[src/rtl/sym_dn_lut_loader.sv]
// rtl/sym_dn_lut_loader.sv - write-side loader for the symmetric decision-node LUT rank
//
// Takes one LUT table (PAGE_NUM one-bit entries) as WORD_W-bit words over a
// valid/ready handshake. Each word is unpacked LSB first and written one entry
// per cycle, identically to both replicates of the rank.
//
// Ports:
//   write_clk                      in   sole clock, rising edge
//   rst                            in   synchronous reset, active-high
//   load_start                     in   1-cycle pulse, begin loading a new table (IDLE only)
//   lut_word_in[WORD_W]            in   packed LUT bits, bit i -> entry word_idx*WORD_W + i
//   lut_word_valid                 in   lut_word_in valid
//   lut_word_ready                 out  loader accepts lut_word_in this cycle
//   lut_in_bank0_replicate_0/1     out  write data (replicates identical)
//   page_write_addr_replicate_0/1  out  write address (replicates identical)
//   write_addr_offset_replicate_0/1 out deprecated, tied to 0
//   we                             out  write enable to the LUT rank
//   load_busy                      out  table load in progress
//   load_done                      out  1-cycle pulse, full table written

module sym_dn_lut_loader #(
    parameter int PAGE_NUM = 32,
    parameter int ADDR_W   = 5,
    parameter int WORD_W   = 8
) (
    input  logic              write_clk,
    input  logic              rst,
    input  logic              load_start,
    input  logic [WORD_W-1:0] lut_word_in,
    input  logic              lut_word_valid,
    output logic              lut_word_ready,
    output logic              lut_in_bank0_replicate_0,
    output logic [ADDR_W-1:0] page_write_addr_replicate_0,
    output logic              write_addr_offset_replicate_0,
    output logic              lut_in_bank0_replicate_1,
    output logic [ADDR_W-1:0] page_write_addr_replicate_1,
    output logic              write_addr_offset_replicate_1,
    output logic              we,
    output logic              load_busy,
    output logic              load_done
);

    localparam int NUM_WORDS = PAGE_NUM / WORD_W;
    localparam int CNT_W     = $clog2(WORD_W + 1);
    localparam int WCNT_W    = $clog2(NUM_WORDS + 1);

    typedef enum logic [1:0] {
        S_IDLE = 2'd0,
        S_LOAD = 2'd1,
        S_DONE = 2'd2
    } state_t;

    state_t              r_state;
    logic [WORD_W-1:0]   r_sr;          // bits of the current word not yet written
    logic [CNT_W-1:0]    r_bits_left;   // valid bits remaining in r_sr
    logic [WCNT_W-1:0]   r_words;       // words accepted for this table
    logic [ADDR_W-1:0]   r_ptr;         // address of the next write
    logic [ADDR_W-1:0]   r_addr;
    logic                r_data;
    logic                r_we;
    logic                r_ready;
    logic                r_busy;
    logic                r_done;

    logic                w_accept;
    logic                w_shift;
    logic                w_write;
    logic                w_last_write;
    logic [CNT_W-1:0]    w_bits_left_nxt;
    logic [WCNT_W-1:0]   w_words_nxt;
    logic                w_ready_nxt;

    // r_ready is only ever set in LOAD, so it already qualifies the accept.
    assign w_accept = lut_word_valid & r_ready;

    // Ready implies an empty shift register, so accept and shift never overlap.
    assign w_shift = (r_state == S_LOAD) && (r_bits_left != '0);
    assign w_write = w_accept | w_shift;

    // The entry at the top address is on the write port this cycle.
    assign w_last_write = r_we && (r_addr == ADDR_W'(PAGE_NUM - 1));

    always_comb begin
        w_bits_left_nxt = r_bits_left;
        w_words_nxt     = r_words;
        if (w_accept) begin
            // Bit 0 leaves immediately for the write port; the rest wait here.
            w_bits_left_nxt = CNT_W'(WORD_W - 1);
            w_words_nxt     = r_words + WCNT_W'(1);
        end else if (w_shift) begin
            w_bits_left_nxt = r_bits_left - CNT_W'(1);
        end
    end

    // Ready is registered: it is computed for the next cycle from the next
    // shift-register occupancy. An empty register on the next cycle means the
    // last bit of the current word is on the write port then, which keeps
    // back-to-back words gapless.
    assign w_ready_nxt = (w_bits_left_nxt == '0) && (w_words_nxt < WCNT_W'(NUM_WORDS));

    always_ff @(posedge write_clk) begin
        if (rst) begin
            r_state     <= S_IDLE;
            r_sr        <= '0;
            r_bits_left <= '0;
            r_words     <= '0;
            r_ptr       <= '0;
            r_addr      <= '0;
            r_data      <= 1'b0;
            r_we        <= 1'b0;
            r_ready     <= 1'b0;
            r_busy      <= 1'b0;
            r_done      <= 1'b0;
        end else begin
            case (r_state)
                S_IDLE: begin
                    r_we    <= 1'b0;
                    r_done  <= 1'b0;
                    r_ready <= 1'b0;
                    if (load_start) begin
                        r_state     <= S_LOAD;
                        r_busy      <= 1'b1;
                        r_ready     <= 1'b1;
                        r_words     <= '0;
                        r_bits_left <= '0;
                        r_ptr       <= '0;
                    end
                end

                S_LOAD: begin
                    // load_start is deliberately not looked at here.
                    r_we        <= w_write;
                    r_bits_left <= w_bits_left_nxt;
                    r_words     <= w_words_nxt;
                    if (w_write) begin
                        r_addr <= r_ptr;
                        // r_ptr wraps to 0 after the top entry since 2**ADDR_W == PAGE_NUM.
                        r_ptr  <= r_ptr + ADDR_W'(1);
                        r_data <= w_accept ? lut_word_in[0] : r_sr[0];
                    end
                    if (w_accept) begin
                        r_sr <= lut_word_in >> 1;
                    end else if (w_shift) begin
                        r_sr <= r_sr >> 1;
                    end
                    // Address and data hold through valid gaps (r_we drops).
                    if (w_last_write) begin
                        r_state <= S_DONE;
                        r_busy  <= 1'b0;
                        r_done  <= 1'b1;
                        r_ready <= 1'b0;
                    end else begin
                        r_ready <= w_ready_nxt;
                    end
                end

                S_DONE: begin
                    r_state <= S_IDLE;
                    r_done  <= 1'b0;
                    r_we    <= 1'b0;
                    r_ready <= 1'b0;
                end

                default: begin
                    r_state <= S_IDLE;
                end
            endcase
        end
    end

    assign lut_word_ready                = r_ready;
    assign lut_in_bank0_replicate_0      = r_data;
    assign page_write_addr_replicate_0   = r_addr;
    assign write_addr_offset_replicate_0 = 1'b0;
    assign lut_in_bank0_replicate_1      = r_data;
    assign page_write_addr_replicate_1   = r_addr;
    assign write_addr_offset_replicate_1 = 1'b0;
    assign we                            = r_we;
    assign load_busy                     = r_busy;
    assign load_done                     = r_done;

endmodule

[config.mk]
export PLATFORM = ihp-sg13g2
export DESIGN_NAME = sym_dn_lut_loader
export DESIGN_NICKNAME = d
export VERILOG_FILES = /design/src/rtl/sym_dn_lut_loader.sv
export SDC_FILE = /design/constraint.sdc
export NUM_CORES = 1
export LEC_CHECK = 0
export BUFFER_PORTS_ARGS = -buffer_cell sg13g2_buf_2
export CORE_ASPECT_RATIO = 0.75
export CORE_MARGIN = 22
export CORE_UTILIZATION = 45
export CTS_CLUSTER_DIAMETER = 60
export DETAILED_ROUTE_END_ITERATION = 10
export MAX_ROUTING_LAYER = Metal4
export PLACE_DENSITY = 0.66
export SYNTH_ARGS = -nofsm -noshare
export SYNTH_HDL_FRONTEND = slang
export SYNTH_SLANG_ARGS = --single-unit
[constraint.sdc]
create_clock -name write_clk -period 1.35 [get_ports write_clk]
set_input_delay 0.0675 -clock write_clk [delete_from_list [all_inputs] [get_ports write_clk]]
set_output_delay 0.0675 -clock write_clk [all_outputs]
set_load 0.02 [all_outputs]
Word level (Yosys, flattened, before mapping):

Cells that the tools add are included.
Widths: inputs -> output; s select.

* bits in registers: 32
* latch bits: 0
* RAM bits: 0
* memory bits (read-only): 0
* bits of input ports: 12
* output and inout bits: 18
* logic and storage cells: 66
* memories kept: 0

* add/sub/neg operators: 3
* multiply operators: 0
* div/mod/pow operators: 0
* $lt $le $gt $ge: 1
* eq/ne operators: 6
* shifts and indexed selects: 0
* multiplexer cells: 25
* bitwise gates (word level): 2
* reduce and logical (&&, ||, !) cells: 18

Operators with widths (count)
* $mux 8: 2
* $mux 4: 3
* $mux 5: 2
* $pmux 5 s2: 1
* $reduce_and 2->1: 5
* $pmux 4 s2: 1
* $mux 1: 6
* $mux 3: 2
* $ne 2x2->1 const B: 3
* $pmux 1 s2: 3
* $pmux 3 s2: 1
* $reduce_and 3->1: 2
* $reduce_bool 2->1: 3
* $add 5x1->5 const B: 1
* $eq 5x5->1 const B: 1
* $logic_not 4->1: 1
* $mux 2: 2
* $pmux 2 s2: 1
* $reduce_bool 4->1: 1
* $sub 4x1->4 const B: 1
* $add 3x1->3 const B: 1
* $logic_and 1x1->1: 3
* $lt 3x3->1 const B: 1
* $pmux 1 s3: 1
* other kinds (7): 7

Depth between registers and ports, before layout:

Gate-level depths: netlist of the first run.

* depth in word-level cells: 8
* depth in mapped cells: 6
* depth with buffers taken out: 5

Worst setup path after synthesis of the first run:

OpenSTA, ideal clock, no wires.

* path kind: reg-to-reg
* from: register r_ready (netlist: lut_word_ready)
* to: register r_sr[0]
* library setup time: 0.126 ns
* arrival time: 0.845 ns
* setup slack: 0.380 ns
* stages on the path, launching flop included: 6
* period minus slack after synthesis: 0.970 ns
* path through: dfrbpq_1 and2_1 buf_1 mux2_1 nor2_1 nor3_1

* word-level cells in the longest chain between the ends: 3
* elaborated cells between the ends (all ways): 4
* those cells by class: mux: 1; bitwise: 1; reduce/logical: 2

RTL lines
* start: declaration: RTL line 61 `logic r_ready;`
* start signal: assignment: RTL line 153 `r_ready <= w_ready_nxt;`
* $and 1x1->1 *: RTL line 74 `assign w_accept = lut_word_valid & r_ready;`
* $reduce_bool 2->1 (no source line)
* $reduce_and 2->1 (no source line)
* end signal: assignment: RTL line 142 `r_sr <= lut_word_in >> 1;`
* end signal: assignment: RTL line 144 `r_sr <= r_sr >> 1;`
* end: declaration: RTL line 54 `logic [WORD_W-1:0] r_sr;`

Every way passes the cells marked *; elsewhere a longest branch is shown, timed or not.
A chain may end at the register's enable or synchronous reset.

Worst setup path in the final report of the first run:

* from: register r_state[0]
* to: register r_ready (netlist: lut_word_ready)

* word-level cells in the longest chain between the ends: 8
* elaborated cells between the ends (all ways): 11
* those cells by class: eq/ne: 2; mux: 4; reduce/logical: 5

RTL lines
* start: declaration: RTL line 53 `state_t r_state;`
* start signal: assignment: RTL line 103 `r_state <= S_IDLE;`
* start signal: assignment: RTL line 121 `r_state <= S_LOAD;`
* start signal: assignment: RTL line 148 `r_state <= S_DONE;`
* $eq 2x1->1: RTL line 77, 115
* $logic_and 1x1->1: RTL line 77 `assign w_shift = (r_state == S_LOAD) && (r_bits_left != '0);`
* $mux 4: RTL line 90 `end else if (w_shift) begin`
* $mux 4: RTL line 86 `if (w_accept) begin`
* $logic_not 4->1: RTL line 99 `assign w_ready_nxt = (w_bits_left_nxt == '0) && (w_words_nxt < WCNT_W'(NUM_WORDS));`
* $logic_and 1x1->1: RTL line 99
* $mux 1: RTL line 147 `if (w_last_write) begin`
* $pmux 1 s3: RTL line 115 `case (r_state)`

Several ways; a longest one is shown, not always the timed one.

==> out/results.txt, run 1 <==
Clock H-tree levels = 3
share of the synthesized area in the top cell type = 50.3%
Leak = 0.189 uW
post-CTS setup buffers = 0
synth top area cells = dfrbpq_1, nor2_1, mux2_1, nor3_1, nand2_1
final setup fails = 0
post-synthesis register bit count = 31
Final min period = 1.12 ns
mean post-synth cell area = 16.1 sq um
critical path's slowest cell = dfrbpq_1
largest net degree at the start of global routing = 9
GRT Overall Usage = 7.26%
vias post-DR = 1,337
area growth from synthesis to layout = 17.2%
relative slew slack = 89.5%
Pwr Total = 1910 uW
cells after synthesis = 187
DR DRC count = 0
Cell Area, Placed = 3390 sq um
worst path arrival time = 1.23 ns
worst vdd rail ir drop = 0.00503 V
first-pass GRT wire length = 8.75 mm
CP max stage delay = 0.26 ns
vias in the first global route = 1,450
Compound-Gate Fraction of Synth Area = 10.5%
most frequent cell after synthesis = nor2_1
I/O pins = 30
num rows = 18
synth cell count leaders = nor2_1, dfrbpq_1, nand2_1
mapped cell area = 3020 sq um
largest family of logic cells by synthesized area = simple AND/OR/NAND/NOR gates
layout cell share with drive strength beyond 1 = 18.4%
hpwl dp = 4.23 mm
WL final = 5.47 mm
final critical-path share of the clock period = 82.8%
Tapcell Cnt = 0
Unique masters post-synth = 32
Hold WC Path Type = in2reg
CTS tree = built
CTS max path bufs = 2
die width = 139 microns
CP Cell Sequence = nor2b_2 -> buf_1 -> nand2_1 -> nor4_1 -> a21o_1
simple-gate share of the synthesized area = 24.9%
xor and xnor area share after synthesis = 1.92%
post-route clock skew = 0.00673 ns
YS warnings = 1
pins over their fanout limit = 0
Die Y = 115 microns
Die ar. = 15,900 sq um
clock slew seen by the registers of the worst setup and hold paths = 0.04 ns
startpoint types = flip-flop
Slew @ Worst Pin = 0.263 ns
CP Data Required Time = 1.46 ns
clk sinks = 31
status = completed
# port buffers = 27
post-DR wirelength/cell = 21.9 microns
critical path class = reg2reg
crit-path max FO = 8
Via density = 5.35
Antenna Nets Post-Route = 0
worst skew pair latency = 0.22 ns
Crit Reg-Reg Startpoint = r_state[0]
# fillers = 380
Initial Utilization = 47.2%
CTS resizes = 0
sequential share of the synthesized area = 50.3%
initial drt markers = 72
PwrDens = 539 nW/um^2
total core area = 6400 sq um
mux contribution to synthesized area = 4.81%
antenna violations before repair = 0
total congestion overflow = 0
final instance area = 3540 sq um
Final Net Count = 263
number of max-cap violations = 0
Root Driver = buf_4
final hold violations = 0
ys flop type = dfrbpq_1
diodes inserted = 0
final core utilization = 55.3%
First-pass DRT Iterations = 4
CP endpoint kind = flip-flop
RSZ-0062 raised after global routing = no
Fmax = 894 MHz
CP Launch Point = r_state[0]
TritonCTS Buffers = 9
gpl congestion = 0.605
Setup Total Neg Slack = 0 ns
area leader, netlist = dfrbpq_1
Final Max Slew Viols = 0
Hold Crit Start = lut_word_in[7]
==> final timing paths <==
path,to,slack [ns],cells after the start
setup / recovery,lut_word_ready,0.23,5
hold / removal,r_sr[6],0.04,3
setup reg to reg,lut_word_ready,0.23,5
hold reg to reg,load_done,0.29,2
==> metal layers <==
layer	GRT usage [%]	vias to the layer above	wire length, microns
Metal4	0.155	0	82
Metal2	11.9	577	2780
Metal1	-	747	-
Metal5	-	-	0
Metal3	8.99	13	2600
==> final cells by class <==
class | instances | area, sq um | share of cell area (%)
clock buffer | 9 | 131 | 3.69
clock inverter | 1 | 5.44 | 0.154
inverter | 5 | 27.2 | 0.769
multi-input combinational | 132 | 1270 | 35.9
sequential | 31 | 1520 | 42.9
tie | 33 | 240 | 6.77
timing repair buffer | 39 | 347 | 9.79
==> sequential cells by signal, summed over array words and instances (netlist names) <==
register                     cells
page_write_addr_replicate_0      5
r_bits_left                      4
load_busy                        1
we                               1
lut_word_ready                   1
r_sr                             7
load_done                        1
r_words                          3
r_state                          2
lut_in_bank0_replicate_0         1
r_ptr                            5
==> power breakdown <==
group          switching [uW]  total, uW  internal, uW
logic                    88.9        150          60.8
clock network             221        467           245
registers                15.5       1290          1280
==> metrics by stage <==
step | hold WS, ns | setup WS, ns | instances
after global placement | 0.221 | 0.245 | 239
after detailed placement | 0.222 | 0.252 | 239
after global routing | 0.0227 | 0.169 | 250
final | 0.0409 | 0.232 | 250
after CTS | 0.0366 | 0.239 | 250
after floorplan | 0.182 | 0.380 | 218
==> what timing repair did <==
item / CTS / global route
setup endpoints to repair: 0 / 0
hold buffers: 1 / 0
endpoints found under the hold margin: 1 / 0
==> kinds of logic after synthesis <==
kind of cell    Yosys count
flops                    31
other cells               2
xor+xnor                  4
simple gates             89
buf+inv                  22
mux                       8
compound gates           31
==> worst max-delay path: cells and delay by family, from the launching register on <==
kind / cells / cell delay (ns)
AND/OR/NAND/NOR: 3 / 0.43
buffers and inverters: 1 / 0.17
AO/OA/AOI/OAI: 1 / 0.14
flip-flops: 1 / 0.26
==> cell usage in the layout (no fill, tap or decap), drive strengths merged, types with 6 or more instances in the layout <==
cell / netlist / routed
nand3: 9 / 9
o21ai: 8 / 8
buf: 17 / 47
nor2: 33 / 33
inv: 5 / 6
nor3: 14 / 14
nand2: 16 / 16
mux2: 8 / 8
a21oi: 14 / 14
dfrbpq: 31 / 31
tiehi: 1 / 31
a22oi: 6 / 6
Power figures use the tool's default switching activity.
==> inputs of run 2 (changes only) <==
==> constraint.sdc (replaced) <==
create_clock -name write_clk -period 1.07 [get_ports write_clk]
set_input_delay 0.0535 -clock write_clk [delete_from_list [all_inputs] [get_ports write_clk]]
set_output_delay 0.0535 -clock write_clk [all_outputs]
set_load 0.02 [all_outputs]
==> out/results.txt, run 2 (same netlist as run 1, synthesis figures left out) <==
status = completed
hpwl dp = 4.19 mm (-0.99%)
largest net degree at the start of global routing = 9 (unchanged)
# port buffers = 27 (unchanged)
final hold violations = 0 (unchanged)
Via density = 5.31 (-0.68%)
Clock H-tree levels = 3 (unchanged)
critical path class = reg2reg
Leak = 0.187 uW (-1.0%)
post-route clock skew = 0.00485 ns (-0.00187 ns)
DR WL Metal4 = 52 microns (-37%)
initial drt markers = 29 (-60%)
Cell Area, Placed = 3450 sq um (+1.8%)
Pwr Total = 2420 uW (+27%)
vias post-DR = 1,381 (+3.3%)
WL final = 5.52 mm (+0.91%)
Final Max Slew Viols = 0 (unchanged)
startpoint types = flip-flop
Antenna Nets Post-Route = 0 (unchanged)
CTS max path bufs = 2 (unchanged)
crit-path max FO = 5 (-3)
Slew @ Worst Pin = 0.203 ns (-0.0598 ns)
critical path's slowest cell = dfrbpq_1
die width = 139 microns (unchanged)
gpl congestion = 0.603 (-0.41%)
TritonCTS Buffers = 9 (unchanged)
relative slew slack = 91.9% (+2.4 points)
Hold WC Path Type = in2reg
clock slew seen by the registers of the worst setup and hold paths = 0.04 ns (about the same)
Worst path top cell family by delay = simple AND/OR/NAND/NOR gates
final instance area = 3640 sq um (+2.8%)
worst skew pair latency = 0.23 ns (about the same)
max reg flops = 7 (unchanged)
area growth from synthesis to layout = 20.6%
first-pass GRT wire length = 8.83 mm (+0.98%)
CP Data Required Time = 1.18 ns (-0.28 ns)
final setup fails = 0 (unchanged)
worst path buffer plus inverter count = 1 (unchanged)
CTS tree = built
highest routed layer = Metal4
post-DR wirelength/cell = 21.2 microns (-3.0%)
pins over their fanout limit = 0 (unchanged)
worst path arrival time = 1.13 ns (-0.10 ns)
Final min period = 1.03 ns (-0.0918 ns)
Root Driver = buf_4
PwrDens = 664 nW/um^2 (+23%)
First-pass DRT Iterations = 4 (unchanged)
antenna violations before repair = 0 (unchanged)
vias in the first global route = 1,471 (+1.4%)
CP Cell Sequence = nor2_2 -> buf_1 -> nand4_1 -> nand3_1 -> or3_1 -> a21oi_2
most common cell after layout, fill and taps aside = nor2_1
total congestion overflow = 0 (unchanged)
layout cell share with drive strength beyond 1 = 18.5% (+0.062 points)
Die ar. = 15,900 sq um (unchanged)
total core area = 6400 sq um (unchanged)
DR DRC count = 0 (unchanged)
Initial Utilization = 47.2% (unchanged)
Tapcell Cnt = 0 (unchanged)
Metal2 WL = 2.95 mm (+6.0%)
num rows = 18 (unchanged)
Die Y = 115 microns (unchanged)
I/O pins = 30 (unchanged)
clk sinks = 31 (unchanged)
diodes inserted = 0 (unchanged)
most flop-heavy register = r_sr
number of max-cap violations = 0 (unchanged)
worst vdd rail ir drop = 0.00502 V (-0.25%)
CP max stage delay = 0.23 ns (-0.03 ns)
most frequent cells in the layout = nor2_1, tiehi, buf_2, dfrbpq_1
Metal3 wire length = 2.52 mm (-3.3%)
CP endpoint kind = flip-flop
Fmax = 974 MHz (+8.9%)
GRT Overall Usage = 7.37% (+0.11 points)
final critical-path share of the clock period = 95.9% (+13 points)
Final Net Count = 273 (+3.8%)
==> run 2: cell types whose count changed in the layout (fill, tap and decap cells not counted), sizes merged <==
cell	delta
buf	+9
dlygate4sd3	+1
==> run 2: metrics by stage <==
stage / utilization [%] / setup TNS [ns] / worst slack [ns] / instances / hold slack (ns)
floorplan: - / 0 / 0.0996 / 218 / 0.168
global placement: 53.9 / 0 / 0.0342 / 245 / 0.216
detailed placement: 53.9 / 0 / 0.0281 / 245 / 0.218
CTS: 56.5 / 0 / 0.0138 / 257 / 0.100
global route: 56.9 / -0.00309 / -0.00309 / 260 / 0.0958
finish: 56.9 / 0 / 0.0434 / 260 / 0.112
==> run 2: repair_timing <==
item,in CTS,in global routing
hold endpoints to repair,3,0
setup buffers,0,3
gates resized for setup,0,1
hold buffers,2,0
endpoints found under the setup margin,0,11
==> run 2: final cells by class <==
cell class | count | area, sq um
inverter | 5 | 27.2
tie | 33 | 240
multi-input combinational | 132 | 1270
timing repair buffer | 49 | 445
clock buffer | 9 | 131
clock inverter | 1 | 5.44
sequential | 31 | 1520
fill | 360 | 2760
==> run 2: path summary, 6_finish.rpt <==
kind / start / endpoint / slack, ns / cells after the start
hold / removal: lut_word_in[0] / lut_in_bank0_replicate_0 / 0.11 / 4
hold reg to reg: load_done / load_done / 0.29 / 2
setup / recovery: r_bits_left[0] / r_ptr[4] / 0.04 / 6
setup reg to reg: r_bits_left[0] / r_ptr[4] / 0.04 / 6
==> run 2: per-layer routing <==
layer / GRT usage, % / vias to the layer above
Metal1: - / 768
Metal2: 13.2 / 606
Metal3: 8.49 / 7
Metal4: 0 / 0
Metal5: - / -
==> run 2: report_power, final <==
group,internal (uW),total [uW],switching [uW]
Sequential,1610,1630,18.0
Clock,309,584,275
Combinational,87.3,203,115
==> run 2: worst register-to-register path, delay by kind of cell (launching register included) <==
family,cells,stage delay (ns)
simple gates,4,0.51
flops,1,0.23
buf+inv,1,0.11
compound gates,1,0.07
==> inputs of run 3 (changes only) <==
--- a/config.mk
+++ b/config.mk
@@ -7,12 +7,12 @@
 export LEC_CHECK = 0
 export BUFFER_PORTS_ARGS = -buffer_cell sg13g2_buf_2
 export CORE_ASPECT_RATIO = 0.75
-export CORE_MARGIN = 22
 export CORE_UTILIZATION = 45
 export CTS_CLUSTER_DIAMETER = 60
 export DETAILED_ROUTE_END_ITERATION = 10
 export MAX_ROUTING_LAYER = Metal4
 export PLACE_DENSITY = 0.66
+export SETUP_SLACK_MARGIN = 0.1
 export SYNTH_ARGS = -nofsm -noshare
 export SYNTH_HDL_FRONTEND = slang
 export SYNTH_SLANG_ARGS = --single-unit
==> out/results.txt, run 3 (same netlist as run 1, synthesis figures left out) <==
Final Max Slew Viols = 0 (unchanged)
Die ar. = 13,700 sq um (-14%)
clk sinks = 31 (unchanged)
area of the multi-input gates = 1350 sq um (+5.8%)
total congestion overflow = 0 (unchanged)
Die Y = 106 microns (-7.8%)
register area = 1540 sq um (+1.2%)
Via density = 5.28 (-0.51%)
final hold violations = 0 (unchanged)
final core utilization = 59.5% (+2.6 points)
Initial Utilization = 47.2% (unchanged)
largest net degree at the start of global routing = 9 (unchanged)
I/O pins = 30 (unchanged)
critical path class = reg2reg
Fmax = 1040 MHz (+6.6%)
area growth from synthesis to layout = 26.1%
DR DRC count = 0 (unchanged)
Tapcell Cnt = 0 (unchanged)
TritonCTS Buffers = 9 (unchanged)
vias in the first global route = 1,433 (-2.6%)
final instance area = 3810 sq um (+4.6%)
GRT Overall Usage = 8.19% (+0.82 points)
CTS tree = built
pins over their fanout limit = 0 (unchanged)
vias post-DR = 1,411 (+2.2%)
gpl congestion = 0.543 (-9.9%)
most flop-heavy register = r_sr
WL final = 5.61 mm (+1.6%)
hpwl dp = 4.13 mm (-1.3%)
num rows = 18 (unchanged)
worst skew pair latency = 0.22 ns (about the same)
worst vdd rail ir drop = 0.00553 V (+10%)
Leak = 0.176 uW (-5.7%)
Hold WC Path Type = in2reg
# fillers = 368 (+2.2%)
R2R depth = 6 (unchanged)
layout cell share with drive strength beyond 1 = 28.5% (+10 points)
First-pass DRT Iterations = 4 (unchanged)
Slew @ Worst Pin = 0.246 ns (+0.0434 ns)
Final Net Count = 280 (+2.6%)
Final min period = 0.963 ns (-0.0634 ns)
die width = 130 microns (-6.5%)
Cell Area, Placed = 3460 sq um (+0.42%)
max reg flops = 7 (unchanged)
# port buffers = 27 (unchanged)
Root Driver = buf_4
crit-path max FO = 5 (unchanged)
RSZ-0062 raised after global routing = yes
post-DR wirelength/cell = 21.0 microns (-1.1%)
number of max-cap violations = 0 (unchanged)
post-route clock skew = 0.00941 ns (+0.00455 ns)
antenna violations before repair = 0 (unchanged)
final setup fails = 0 (unchanged)
most frequent cells in the layout = nor2_1, buf_2, tiehi
PwrDens = 639 nW/um^2 (-3.7%)
CP Data Required Time = 1.18 ns (about the same)
CTS max path bufs = 2 (unchanged)
total core area = 6400 sq um (unchanged)
diodes inserted = 0 (unchanged)
Clock H-tree levels = 3 (unchanged)
relative slew slack = 90.2% (-1.7 points)
CP endpoint kind = flip-flop
worst path arrival time = 1.07 ns (-0.06 ns)
Antenna Nets Post-Route = 0 (unchanged)
final critical-path share of the clock period = 90.0% (-5.9 points)
clock slew seen by the registers of the worst setup and hold paths = 0.04 ns (about the same)
startpoint types = flip-flop
first-pass GRT wire length = 8.60 mm (-2.6%)
initial drt markers = 69 (+140%)
status = completed
Setup Total Neg Slack = 0 ns (unchanged)
WHS Path Cells = 3 (-1)
[run 3: metrics by stage]
stage	total power (uW)	setup slack (ns)	std cells	hold slack (ns)
after floorplan	1780	0.138	218	0.168
after global placement	1840	0.0376	245	0.222
after detailed placement	1840	0.0131	245	0.221
after CTS	2440	0.0918	260	0.0110
after global routing	2530	0.0517	267	0.0154
final	2440	0.107	267	0.0231
[run 3: path summary, 6_finish.rpt]
path | start | to | slack, ns
worst min-delay path | lut_word_in[7] | r_sr[6] | 0.02
worst min register to register | load_done | load_done | 0.29
worst max register to register | lut_word_ready | r_words[2] | 0.11
worst max-delay path | lut_word_ready | r_words[2] | 0.11
[run 3: timing repair]
action | in CTS | in global routing
endpoints found under the hold margin | 3 | 0
endpoints found under the setup margin | 15 | 24
pin swaps | 2 | 19
hold buffers | 1 | 0
setup buffers | 4 | 7
resized for setup | 5 | 25
[run 3: worst max-delay path, stage by stage (launching register included)]
cell and delay, ns:
dfrbpq_2 0.22, and2_2 0.13, nand3_1 0.12, xnor2_1 0.14
buf_1 0.09, a22oi_1 0.10, nor2_1 0.05
[run 3: cell type report]
type | count | share of cell area (%)
Inverter | 5 | 0.762
Sequential cell | 31 | 40.4
Clock inverter | 1 | 0.143
Tie cell | 33 | 6.29
Clock buffer | 9 | 3.43
Timing Repair Buffer | 56 | 13.6
Multi-Input combinational cell | 132 | 35.4
[run 3: layer usage]
metal / GRT usage (%) / vias up / routed length, microns
Metal1: - / 780 / -
Metal2: 14.0 / 607 / 2990
Metal3: 9.90 / 24 / 2510
Metal4: 0.209 / 0 / 105
Metal5: - / - / 0
[run 3: report_power, final]
group | internal (uW) | total (uW) | switching, uW
registers | 1610 | 1630 | 18.7
clock network | 310 | 582 | 273
logic | 96.8 | 220 | 123
